$ cat src/rtl/instruction_cache.sv
// Direct-mapped read-only instruction cache: 8 blocks x 16 bytes, 10-bit PC.
// Ports: CLK, RESET, PC, INSTRUCTION, BUSYWAIT, MEM_READ, MEM_ADDRESS,
//        MEM_READDATA, MEM_BUSYWAIT.
module instruction_cache (
  input  logic         CLK,
  input  logic         RESET,
  input  logic [31:0]  PC,
  output logic [31:0]  INSTRUCTION,
  output logic         BUSYWAIT,
  output logic         MEM_READ,
  output logic [5:0]   MEM_ADDRESS,
  input  logic [127:0] MEM_READDATA,
  input  logic         MEM_BUSYWAIT
);

  typedef enum logic [1:0] {
    S_IDLE,
    S_READ,
    S_UPDATE
  } state_t;

  state_t         state_q;
  logic [7:0]     valid_q;
  logic [2:0]     tag_q  [8];
  logic [127:0]   data_q [8];
  logic [5:0]     miss_addr_q;
  logic [127:0]   blk_q;
  logic           mem_read_q;

  logic [2:0]     pc_tag;
  logic [2:0]     pc_idx;
  logic [1:0]     pc_off;
  logic           hit;
  logic           unused_pc;

  assign pc_tag = PC[9:7];
  assign pc_idx = PC[6:4];
  assign pc_off = PC[3:2];
  assign unused_pc = ^{PC[31:10], PC[1:0]};

  assign hit = valid_q[pc_idx] && (tag_q[pc_idx] == pc_tag);

  assign INSTRUCTION = data_q[pc_idx][{pc_off, 5'b0} +: 32];

  // Reset forces BUSYWAIT low so a CPU held in reset never sees a stall.
  always_comb begin
    BUSYWAIT = 1'b1;
    if (RESET)
      BUSYWAIT = 1'b0;
    else if (state_q == S_IDLE)
      BUSYWAIT = !hit;
  end

  assign MEM_READ    = mem_read_q;
  assign MEM_ADDRESS = miss_addr_q;

  always_ff @(posedge CLK or posedge RESET) begin
    if (RESET) begin
      state_q     <= S_IDLE;
      valid_q     <= '0;
      miss_addr_q <= '0;
      blk_q       <= '0;
      mem_read_q  <= 1'b0;
    end else begin
      unique case (state_q)
        S_IDLE: begin
          if (!hit) begin
            miss_addr_q <= PC[9:4];
            mem_read_q  <= 1'b1;
            state_q     <= S_READ;
          end
        end
        S_READ: begin
          if (!MEM_BUSYWAIT) begin
            blk_q      <= MEM_READDATA;
            mem_read_q <= 1'b0;
            state_q    <= S_UPDATE;
          end
        end
        S_UPDATE: begin
          valid_q[miss_addr_q[2:0]] <= 1'b1;
          state_q                   <= S_IDLE;
        end
        default: begin
          mem_read_q <= 1'b0;
          state_q    <= S_IDLE;
        end
      endcase
    end
  end

  // Tag/data arrays carry no reset; validity alone gates hits.
  // A reset during UPDATE returns state to IDLE first, so nothing is written.
  always_ff @(posedge CLK) begin
    if (state_q == S_UPDATE) begin
      tag_q[miss_addr_q[2:0]]  <= miss_addr_q[5:3];
      data_q[miss_addr_q[2:0]] <= blk_q;
    end
  end

endmodule
$ cat config.mk
export PLATFORM = ihp-sg13g2
export DESIGN_NAME = instruction_cache
export DESIGN_NICKNAME = d
export VERILOG_FILES = /design/src/rtl/instruction_cache.sv
export SDC_FILE = /design/constraint.sdc
export NUM_CORES = 1
export LEC_CHECK = 0
export ABC_CLOCK_PERIOD_IN_PS = 5100
export BUFFER_PORTS_ARGS = -buffer_cell sg13g2_buf_1
export CORE_AREA = 20 20 551 554
export DETAILED_ROUTE_END_ITERATION = 12
export DIE_AREA = 0 0 571 574
export SLEW_MARGIN = 15
export SYNTH_ARGS = -nofsm -noshare
export SYNTH_HDL_FRONTEND = slang
export SYNTH_SLANG_ARGS = --single-unit
$ cat constraint.sdc
create_clock -name CLK -period 5.1 [get_ports CLK]
set_input_delay 1.53 -clock CLK [delete_from_list [all_inputs] [get_ports CLK]]
set_output_delay 1.53 -clock CLK [all_outputs]
set_load 0.01 [all_outputs]
Yosys cells after proc, flatten, opt, wreduce, memory -nomap -nowiden

Memory sizes are Yosys's and may differ from the RTL's.
Cells that the tools add are included.

Bits in registers: 145
RAM bits: 1048
Input port bits: 163
Output and inout bits: 40
Word-level logic and storage cells: 42
Memories kept: 2

$lt $le $gt $ge: 3
Equal/unequal tests: 5
Shift-type cells: 1
Multiplexer cells: 14
Bitwise logic cells: 4
Reduce and logical (&&, ||, !) cells: 8

Memories:

| memory | depth | width | rd ports | clocked after Yosys merged registers in | wr ports | line | source |
|---|---|---|---|---|---|---|---|
| data_q | 8     | 128   | 1        | 0                                       | 1        | 25   | `logic [127:0] data_q [8];` |
| tag_q  | 8     | 3     | 1        | 0                                       | 1        | 24   | `logic [2:0] tag_q [8];` |

Operators by type and width:

| operator           | number |
|---|---|
| $shiftx 128x8->32  | 1 |
| $lt 3x4->1 const B | 2 |
| $mux 1             | 8 |
| $or 8x8->8         | 1 |
| $reduce_and 2->1   | 3 |
| $mux 2             | 2 |
| $ne 2x2->1 const B | 2 |
| $pmux 2 s2         | 1 |
| $bmux 1 s3         | 1 |
| $demux 1 s3        | 1 |
| $eq 3x3->1         | 1 |
| $ge 3x1->1 const B | 1 |
| $not 1->1          | 3 |
| $pmux 1 s3         | 1 |
| $reduce_and 3->1   | 1 |
| $eq 2x1->1 const B | 1 |
| $eq 2x2->1 const B | 1 |
| $logic_and 1x1->1  | 2 |
| $logic_not 2->1    | 1 |
| $logic_not 1->1    | 1 |

Longest topological paths before layout

Gate-level depths: netlist of the first run.

Word-level depth: 6
Mapped depth: 9
Depth with buffers taken out: 6

Least setup slack after synthesis of the first run

OpenSTA, ideal clock, no wires.

Path kind: input -> output
Start point: input PC[6]
End point: output INSTRUCTION[23]
Arrival: 2591 ps
Data required time: 3570 ps
Setup slack: 979 ps
Stages: 7
Buffers on the path: 4
Path through: buf_16 buf_16 buf_2 buf_2 mux4_1 mux4_1 mux2_1

Longest elaborated chain between the ends: 2

Ends and longest elaborated chain:

| what              | line | source |
|---|---|---|
| start, declared   | 7    | `input logic [31:0] PC,` |
| $mem_v2 8x128     | --   |  |
| $shiftx 128x8->32 | 43   | `assign INSTRUCTION = data_q[pc_idx][{pc_off, 5'b0} +: 32];` |
| end, declared     | 8    | `output logic [31:0] INSTRUCTION,` |

Every way passes these cells.

Final worst setup path of the first run

Start point: input PC[5]
End point: output INSTRUCTION[25]

Same word-level chain as after synthesis.

==> results of run 1 <==
## state kept, by name (all words and copies together), names as in the netlist
signal	count
blk_q	128
data_q	1024
state_q	2
MEM_READ	1
valid_q	8
tag_q	24
MEM_ADDRESS	6
## area by class of cell
| type | instances | area (um2) | share of cell area (%) |
|---|---|---|---|
| Clock buffer | 210 | 9526 | 8.211 |
| Timing Repair Buffer | 674 | 5425 | 4.677 |
| Multi-Input combinational cell | 1592 | 34980 | 30.16 |
| Inverter | 3 | 16.33 | 0.01408 |
| Sequential cell | 1193 | 58440 | 50.38 |
| Tie cell | 1048 | 7606 | 6.557 |
| Clock inverter | 1 | 5.443 | 0.004692 |
## kinds of logic (layout without fill, tap and decap cells)
family          count (synthesis)  in the layout
mux                          1548           1548
flops                        1193           1193
buf+inv                       357            888
simple gates                   35             35
compound gates                  6              6
xor+xnor                        3              3
other cells                     1           1048
## where the power goes
| group | total (W) | switching (W) | internal (W) |
|---|---|---|---|
| Sequential | 0.0198 | 0.00137 | 0.0184 |
| Combinational | 0.00603 | 0.00244 | 0.00359 |
| Clock | 0.00893 | 0.00293 | 0.00599 |
## cell usage in the layout, fill, tap and decap left out, types with 2 or more instances in the layout
master    instances
mux2_1         1223
dfrbpq_1       1193
tiehi          1048
buf_1           585
mux4_1          325
buf_16          211
buf_2            58
buf_8            19
buf_4            11
nor2_1           10
or2_1             8
nand2b_1          5
inv_1             4
nand2_1           4
o21ai_1           3
a21oi_1           3
xnor2_1           3
nor3_1            2
nor3_2            2
## critical path, delay by kind of cell
| kind | cells | cell delay [ps] |
|---|---|---|
| mux | 2 | 450 |
| buf+inv | 4 | 1070 |
| compound gates | 2 | 270 |
## metal layers
layer,global-route usage (%),part of all wire (%)
Metal2,16.26,54
Metal3,11.65,46
Metal4,0,0.39
Metal5,0,0.0074
## synth_stat cells
cell type	count	share of area (%)
a21oi_1	3	0.028
buf_1	167	1.2
buf_16	2	0.093
buf_2	61	0.56
buf_4	31	0.46
buf_8	93	2.2
dfrbpq_1	1193	60
inv_1	3	0.017
mux2_1	1223	23
mux4_1	325	13
nand2_1	4	0.030
nand2_2	1	0.011
nand2b_1	5	0.046
nand3_1	1	0.0093
nand4_1	1	0.011
nor2_1	10	0.074
nor2b_1	1	0.0093
nor3_1	2	0.019
nor3_2	2	0.033
o21ai_1	3	0.028
or2_1	8	0.074
tiehi	1	0.0074
xnor2_1	3	0.044
## per-stage QoR
| stage | hold WS (ps) | power, W | std cells | instance area (um2) | utilization [%] |
|---|---|---|---|---|---|
| 4_1_cts | 296.0 | 0.03499 | 4721 | 116000 | 41.33 |
| 3_5_place_dp | 287.0 | 0.02603 | 4508 | 106400 | 37.92 |
| 3_3_place_gp | 284.8 | 0.02586 | 4507 | 106400 | 37.92 |
| 5_1_grt | 317.2 | 0.03612 | 4721 | 116000 | 41.33 |
| 6_report | 293.4 | 0.03477 | 4721 | 116000 | 41.33 |
| 2_1_floorplan | 284.8 | 0.02416 | 4190 | 105500 | - |
## timing repair
item	CTS	global route
resized for setup	0	3
pin swaps	1	0
gates cloned	0	0
endpoints found under the hold margin	0	0
endpoints found under the setup margin	1	4
setup buffers	2	0
## worst paths after layout
kind	end	slack, ps	cells after the start
max	INSTRUCTION[25]	240	8
min	MEM_READ	290	2
max reg2reg	data_q[4][122]	2350	8
min reg2reg	MEM_READ	290	2
max in group asynchronous	blk_q[27]	2600	5
min in group asynchronous	blk_q[1]	1740	2
==> flow_summary.toml, run 1 <==
[status]
status = "finished, violations left"
failed_checks = "max-fanout violations"

[critical_path]
regToRegStartpoint = "state_q[1]"
slowest_delay_ps = 350
endpoint_kind = "output pin"
crit_chain = "buf_1 -> buf_2 -> buf_2 -> mux4_1 -> o21ai_1 -> a21oi_1 -> mux2_1 -> buf_1"
cp_data_arrival_time_ps = 3330
critPathKind = "input pin to output pin"
slowest_stage = "buf_1"
worstSetupStartpoint = "PC[5]"
cp-start-kind = "input pin"
crit_required_ps = 3570
cp_max_fo = 8

[timing]
tightest_slew_ps = 1080
hold_violations = 0
setup_viol = 0
min_period_ps = 4862
rsz0062_at_grt = "no"
slew_viol_final = 0
setup_ws_ps = 238.4
fin_tns_setup_ps = 0
slew_headroom_pct = 56.92
drv_fanout = 1
final.period_utilization_pct = 95.33
skew_ps = 28.15
max_freq_mhz = 205.7

[global_route]
antenna_found_initial = 2
grt_max_degree = 17
grt_remaining_overflow = 0
grt_pass1_vias = 32420
grtUsageTotal_pct = 6.876
grt_pass1_wl_mm = 261.1

[layout]
fin_nets = 4874
antenna_cells = 0
drive_gt1_share_pct = 6.397
fillerInstances = 15750
area_growth_pct = 18.43

[cts]
cts_buffer_depth = 4
cts_buffers = 199
ctsHoldBuffers = 0
root_buffer = "buf_16"
cts-htree-levels = 5
clock-sinks = 1193
cts_tree = "done"
clock_latency_ps = 440
path_clk_slew_ps = 20

[place]
pre_cts_slack_ps = -3.449
portBuffers = 178
hpwl_mm = 131.7
routabilityCongestion = 0.4874

[die]
placementRows = 140
die_x_um = 571
die_area_mm2 = 0.3278
taps = 0
ios = 203
initial_utilization_pct = 34.90
core_area_mm2 = 0.2807
die_h_um = 574

[synthesis]
synth-compound-area-share_pct = 0.05557
yosysWarnings = 1
ys_ff_latch = 1193
seq_area_frac_synth_pct = 59.67
syn_inst = 3143
syn_area_mm2 = 0.09795
synth-simple-area-share_pct = 0.3168
syn_avg_cell_area_um2 = 31.16
synth_comb_area_leader = "multiplexers"
synth_cell_types = 23
synth_xor_area_share_pct = 0.04446
synthMuxAreaShare_pct = 35.30

[power]
p_leak_nw = 11160
power_density_mw_per_mm2 = 299.7
vdd_drop_max_mv = 4.583

[routing]
wl_per_cell_um = 37.45
routed_wl_mm = 176.8
drtPass1Iterations = 4
drc = 0
vias = 28190
drt.antenna.violating_nets = 0
route.metal4.wl_um = 688
drt_iter0_markers = 854
vias_per_cell = 5.971
metal3_length_mm = 81.36
metal2_length_mm = 94.72

[job]
drv_cap = 0

[worst_hold_path]
hold_start = "MEM_READ"
hold_class = "register to register"
Note: power is estimated with default switching activity, not from simulation.
==> run 2: changes to the inputs <==
--- a/config.mk
+++ b/config.mk
@@ -5,11 +5,13 @@
 export SDC_FILE = /design/constraint.sdc
 export NUM_CORES = 1
 export LEC_CHECK = 0
+export ABC_AREA = 1
 export ABC_CLOCK_PERIOD_IN_PS = 5100
 export BUFFER_PORTS_ARGS = -buffer_cell sg13g2_buf_1
-export CORE_AREA = 20 20 551 554
+export CORE_AREA = 20 20 568 571
 export DETAILED_ROUTE_END_ITERATION = 12
-export DIE_AREA = 0 0 571 574
+export DIE_AREA = 0 0 588 591
+export GPL_TIMING_DRIVEN = 0
 export SLEW_MARGIN = 15
 export SYNTH_ARGS = -nofsm -noshare
 export SYNTH_HDL_FRONTEND = slang
==> flow_summary.toml, run 2 <==
[die]
die_area_mm2 = 0.3475
die_h_um = 591
die_x_um = 588
initial_utilization_pct = 34.77
taps = 0
core_area_mm2 = 0.3002
placementRows = 145
ios = 203

[cts]
root_buffer = "buf_16"
ctsHoldBuffers = 0
path_clk_slew_ps = 20
cts_buffer_depth = 4
cts_buffers = 199
clock_latency_ps = 450
cts_tree = "done"
clock-sinks = 1193
cts-htree-levels = 5

[global_route]
grt_max_degree = 17
grt_remaining_overflow = 0
antenna_found_initial = 13
grt_pass1_vias = 52450
grt_pass1_wl_mm = 581.9
grtUsageTotal_pct = 16.39

[layout]
stdcell_count = 8181
fillerInstances = 17850
largest_reg_flops = 1024
area_growth_pct = 24.94
fin_area_mm2 = 0.1304
mostFrequentLayoutCell = "o21ai_1"
layout_common_cells = "o21ai_1 (1,325), dfrbpq_1 (1,193), nand2_1 (1,113)"
drive_gt1_share_pct = 11.96
fin_nets = 8322

[synthesis]
synth.most_common_cell = "o21ai_1"
seq_area_frac_synth_pct = 56.00
ys.flop_type = "dfrbpq_1"
syn_avg_cell_area_um2 = 16.95
synth_cell_types = 34
syn_area_mm2 = 0.1044
yosys.area.top_type = "dfrbpq_1"
ys_ff_latch = 1193
yosysTopAreaCellShare_pct = 56.00
synth_top_cells_by_count = "o21ai_1 (1,325), dfrbpq_1 (1,193), nand2_1 (1,113), a21oi_1 (702), inv_1 (370)"
syn_inst = 6158
yosysWarnings = 1
synth_top_cells_by_area = "dfrbpq_1 (56%), o21ai_1 (12%), nand2_1 (7.7%)"

[place]
hpwl_mm = 360.7
routabilityCongestion = 0.6109
placed_area_mm2 = 0.1173
portBuffers = 173
pre_cts_slack_ps = -1748
dp.cells = 7940

[timing]
setup_viol = 6
fin_tns_setup_ps = -135.3
min_period_ps = 5154
skew_ps = 17.27
rsz0062_at_grt = "yes"
tightest_slew_ps = 886.1
hold_violations = 0
final.period_utilization_pct = 101.1
drv_fanout = 6
setup_ws_ps = -53.70
slew_viol_final = 0
max_freq_mhz = 194.0
slew_headroom_pct = 64.66

[critical_path]
path_common_cell = "buf_4"
cp-start-kind = "input pin"
crit_chain = "buf_16 -> buf_8 -> inv_16 -> buf_4 -> buf_4 -> buf_4 -> buf_8 -> buf_4 -> buf_8 -> o21ai_1 -> nand3_1 -> a22oi_1 -> buf_2"
slowest_delay_ps = 440
endpoint_kind = "output pin"
slowest_stage = "a22oi_1"
critPathKind = "input pin to output pin"
crit_family = "buffers and inverters"
crit_required_ps = 3570
cp_max_fo = 8
path_buf_inv = 10
cp_data_arrival_time_ps = 3620

[power]
vdd_drop_max_mv = 9.817
power.share.sequential_pct = 54.1
power_w = 0.03397
clockPowerShare_pct = 27.0
power_density_mw_per_mm2 = 260.5
p_sw_w = 0.008615
power_switching_share_pct = 25.36
power_frac_comb_pct = 18.9
internal_power_w = 0.02534
p_leak_nw = 11510

[routing]
drtPass1Iterations = 6
vias = 58380
drt_iter0_markers = 7844
vias_per_cell = 7.136
wl_per_cell_um = 55.93
routed_wl_mm = 457.6
drt.antenna.violating_nets = 0
drc = 0

[worst_hold_path]
hold_class = "register to register"

[job]
drv_cap = 0

[status]
failed_checks = "max-fanout violations, negative setup slack"
status = "finished, violations left"
-- run 2: what timing repair did --
action | in CTS | in global routing
setup endpoints to repair | 32 | 24
resized for setup | 412 | 109
pin swaps | 52 | 50
setup buffers | 2 | 16
hold endpoints to repair | 0 | 0
-- run 2: logic make-up (layout without fill, tap and decap cells) --
group           count (synthesis)  count (layout)  synth area share (%)
buf+inv                       889            1853                 10.16
xor+xnor                        1               1               0.01391
mux                             2               2               0.03477
simple gates                 1830            1830                 13.63
other cells                     1            1060              0.006954
flops                        1193            1193                 56.00
compound gates               2242            2242                 20.15
-- run 2: area by class of cell --
| type | count | area (um2) | area share [%] |
|---|---|---|---|
| sequential | 1193 | 58440 | 44.82 |
| multi-input combinational | 4075 | 35450 | 27.19 |
| clock buffer | 210 | 9526 | 7.305 |
| buffer | 514 | 9183 | 7.042 |
| timing repair buffer | 753 | 7991 | 6.128 |
| tie | 1048 | 7606 | 5.833 |
| inverter | 375 | 2121 | 1.627 |
| antenna | 12 | 65.32 | 0.05009 |
| clock inverter | 1 | 5.443 | 0.004174 |
-- run 2: power by group through the flow --
stage	clock network [W]	logic, W	registers [W]
global route	0.00935	0.00684	0.0185
CTS	0.00902	0.00611	0.0183
detailed placement	0	0.00598	0.0184
finish	0.00917	0.00641	0.0184
global placement	0	0.00538	0.0183
floorplan	0	0.00355	0.0181
-- run 2: final timing paths --
path | start | end | slack (ps) | depth (start not counted)
min in group asynchronous | RESET | blk_q[37] | 2060 | 4
max | PC[5] | INSTRUCTION[7] | -50 | 13
min | valid_q[1] | valid_q[1] | 280 | 1
min reg2reg | valid_q[1] | valid_q[1] | 280 | 1
max in group asynchronous | RESET | blk_q[43] | 2050 | 7
max reg2reg | state_q[1] | data_q[3][120] | 2410 | 11
-- run 2: metrics by stage --
stage / util (%) / hold WS [ps]
floorplan: - / 263.7
global placement: 37.72 / 272.3
detailed placement: 39.08 / 276.1
CTS: 42.96 / 267.3
global route: 43.42 / 290.0
finish: 43.44 / 282.4
-- run 2: per-layer routing --
metal   track usage (%)  vias up  routed length, um
Metal5            1.183        -              15760
Metal4            5.994      864              77730
Metal3            26.48     5359             196600
Metal2            32.81    27560             167500
Metal1                -    24600                  -
==> run 3: changes to the inputs <==
--- a/config.mk
+++ b/config.mk
@@ -8,9 +8,9 @@
 export ABC_AREA = 1
 export ABC_CLOCK_PERIOD_IN_PS = 5100
 export BUFFER_PORTS_ARGS = -buffer_cell sg13g2_buf_1
-export CORE_AREA = 20 20 568 571
+export CORE_AREA = 20 20 674 481
 export DETAILED_ROUTE_END_ITERATION = 12
-export DIE_AREA = 0 0 588 591
+export DIE_AREA = 0 0 694 501
 export GPL_TIMING_DRIVEN = 0
 export SLEW_MARGIN = 15
 export SYNTH_ARGS = -nofsm -noshare
==> flow_summary.toml, run 3 (same netlist as run 2, synthesis figures left out) <==
[timing]
drv_fanout = 1
skew_ps = 26.37
slew_headroom_pct = 65.78
setup_ws_ps = -152.7
fin_tns_setup_ps = -209.1
rsz0062_at_grt = "yes"
whs_ps = 279.9
min_period_ps = 5253
tightest_slew_ps = 858.1
max_freq_mhz = 190.4
final.period_utilization_pct = 103.0
slew_viol_final = 0
setup_viol = 6
hold_violations = 0

[cts]
clock_latency_ps = 460
root_buffer = "buf_16"
cts-htree-levels = 5
cts_buffers = 199
clock-sinks = 1193
cts_tree = "done"
path_clk_slew_ps = 20
cts_buffer_depth = 4

[routing]
drt.antenna.violating_nets = 0
wl_per_cell_um = 56.77
drtPass1Iterations = 6
drt_iter0_markers = 7196
drc = 0
vias = 57680
routed_wl_mm = 466.1
vias_per_cell = 7.026

[global_route]
antenna_found_initial = 2
grt_max_degree = 17
grt_pass1_vias = 53330
grt_remaining_overflow = 0
grt_pass1_wl_mm = 592.2
grtUsageTotal_pct = 16.63

[die]
die_area_mm2 = 0.3477
placementRows = 121
die_x_um = 694
core_area_mm2 = 0.2990
ios = 203
initial_utilization_pct = 34.90
taps = 0
die_h_um = 501

[critical_path]
worstSetupStartpoint = "PC[3]"
cp_max_fo = 8
ff2ff_setup_slack_ps = 2350
cp_data_arrival_time_ps = 3720
critPathKind = "input pin to output pin"
crit_end = "INSTRUCTION[21]"
crit_required_ps = 3570
timing.rr.end = "data_q[3][68]"
cp-start-kind = "input pin"
reg2regPathDepth = 11
regToRegStartpoint = "state_q[1]"
endpoint_kind = "output pin"

[layout]
drive_gt1_share_pct = 11.80
layout_common_cells = "o21ai_1 (1,325), dfrbpq_1 (1,193), nand2_1 (1,113)"
largest_reg_flops = 1024
mostFrequentLayoutCell = "o21ai_1"
fin_nets = 8362
stdcell_count = 8210
area_growth_pct = 25.42
fillerInstances = 17680
seq_area_mm2 = 0.05844
multi_input_area_mm2 = 0.03545

[place]
hpwl_mm = 374.1
routabilityCongestion = 0.6225
dp.cells = 7940
portBuffers = 173

[power]
power_density_mw_per_mm2 = 260.8
vdd_drop_max_mv = 11.19
p_leak_nw = 11430

[worst_hold_path]
hold_class = "register to register"

[status]
failed_checks = "max-fanout violations, negative setup slack"
status = "finished, violations left"

[job]
drv_cap = 0
-- run 3: cell type report --
cell class / instances / area share, %
Sequential cell: 1193 / 44.65
Buffer: 511 / 7.124
Timing Repair Buffer: 796 / 6.424
Antenna cell: 1 / 0.004159
Inverter: 375 / 1.620
Clock inverter: 1 / 0.004159
Multi-Input combinational cell: 4075 / 27.09
Clock buffer: 210 / 7.277
Tie cell: 1048 / 5.811
-- run 3: metal layers --
layer   GRT usage, %  vias to the layer above  wire length [um]
Metal1             -                    24680                 -
Metal2         29.75                    27060            159000
Metal3         30.11                     4902            223700
Metal4         3.012                     1048             51300
Metal5         3.398                        -             32040
-- run 3: metrics by stage --
stage / instance area (um2) / power, W / setup slack, ps / utilization, %
finish: 130900 / 0.03414 / -152.7 / 43.77
global route: 130900 / 0.03484 / -60.40 / 43.77
CTS: 129900 / 0.03356 / -65.28 / 43.45
detailed placement: 117300 / 0.02444 / -1884 / 39.23
global placement: 113200 / 0.02371 / -432.3 / 37.86
floorplan: 112000 / 0.02160 / 703.5 / -
-- run 3: how the worst min path moves through the flow --
stage / from / end / cells past startpoint
detailed placement: blk_q[124] / data_q[3][124] / 2
global placement: blk_q[90] / data_q[3][90] / 2
floorplan: valid_q[1] / valid_q[1] / 1
CTS: blk_q[123] / data_q[5][123] / 2
finish: blk_q[22] / data_q[3][22] / 2
global route: blk_q[123] / data_q[5][123] / 2
-- run 3: worst max-delay path: stages --
cell      delay, ps
buf_2           120
buf_2           200
inv_1            60
buf_1           140
buf_2           210
buf_4           250
nand3b_1        560
a22oi_1         460
buf_2           180
-- run 3: timing repair --
action	CTS	global route
hold buffers	0	0
setup endpoints to repair	32	20
pin swaps	54	38
setup buffers	25	36
resized for setup	440	81
-- run 3: power by group --
part           total (W)  switching (W)  internal [W]
Combinational    0.00654        0.00445       0.00209
Sequential        0.0184        0.00113        0.0173
Clock            0.00920        0.00320       0.00599
Total             0.0341        0.00877        0.0254
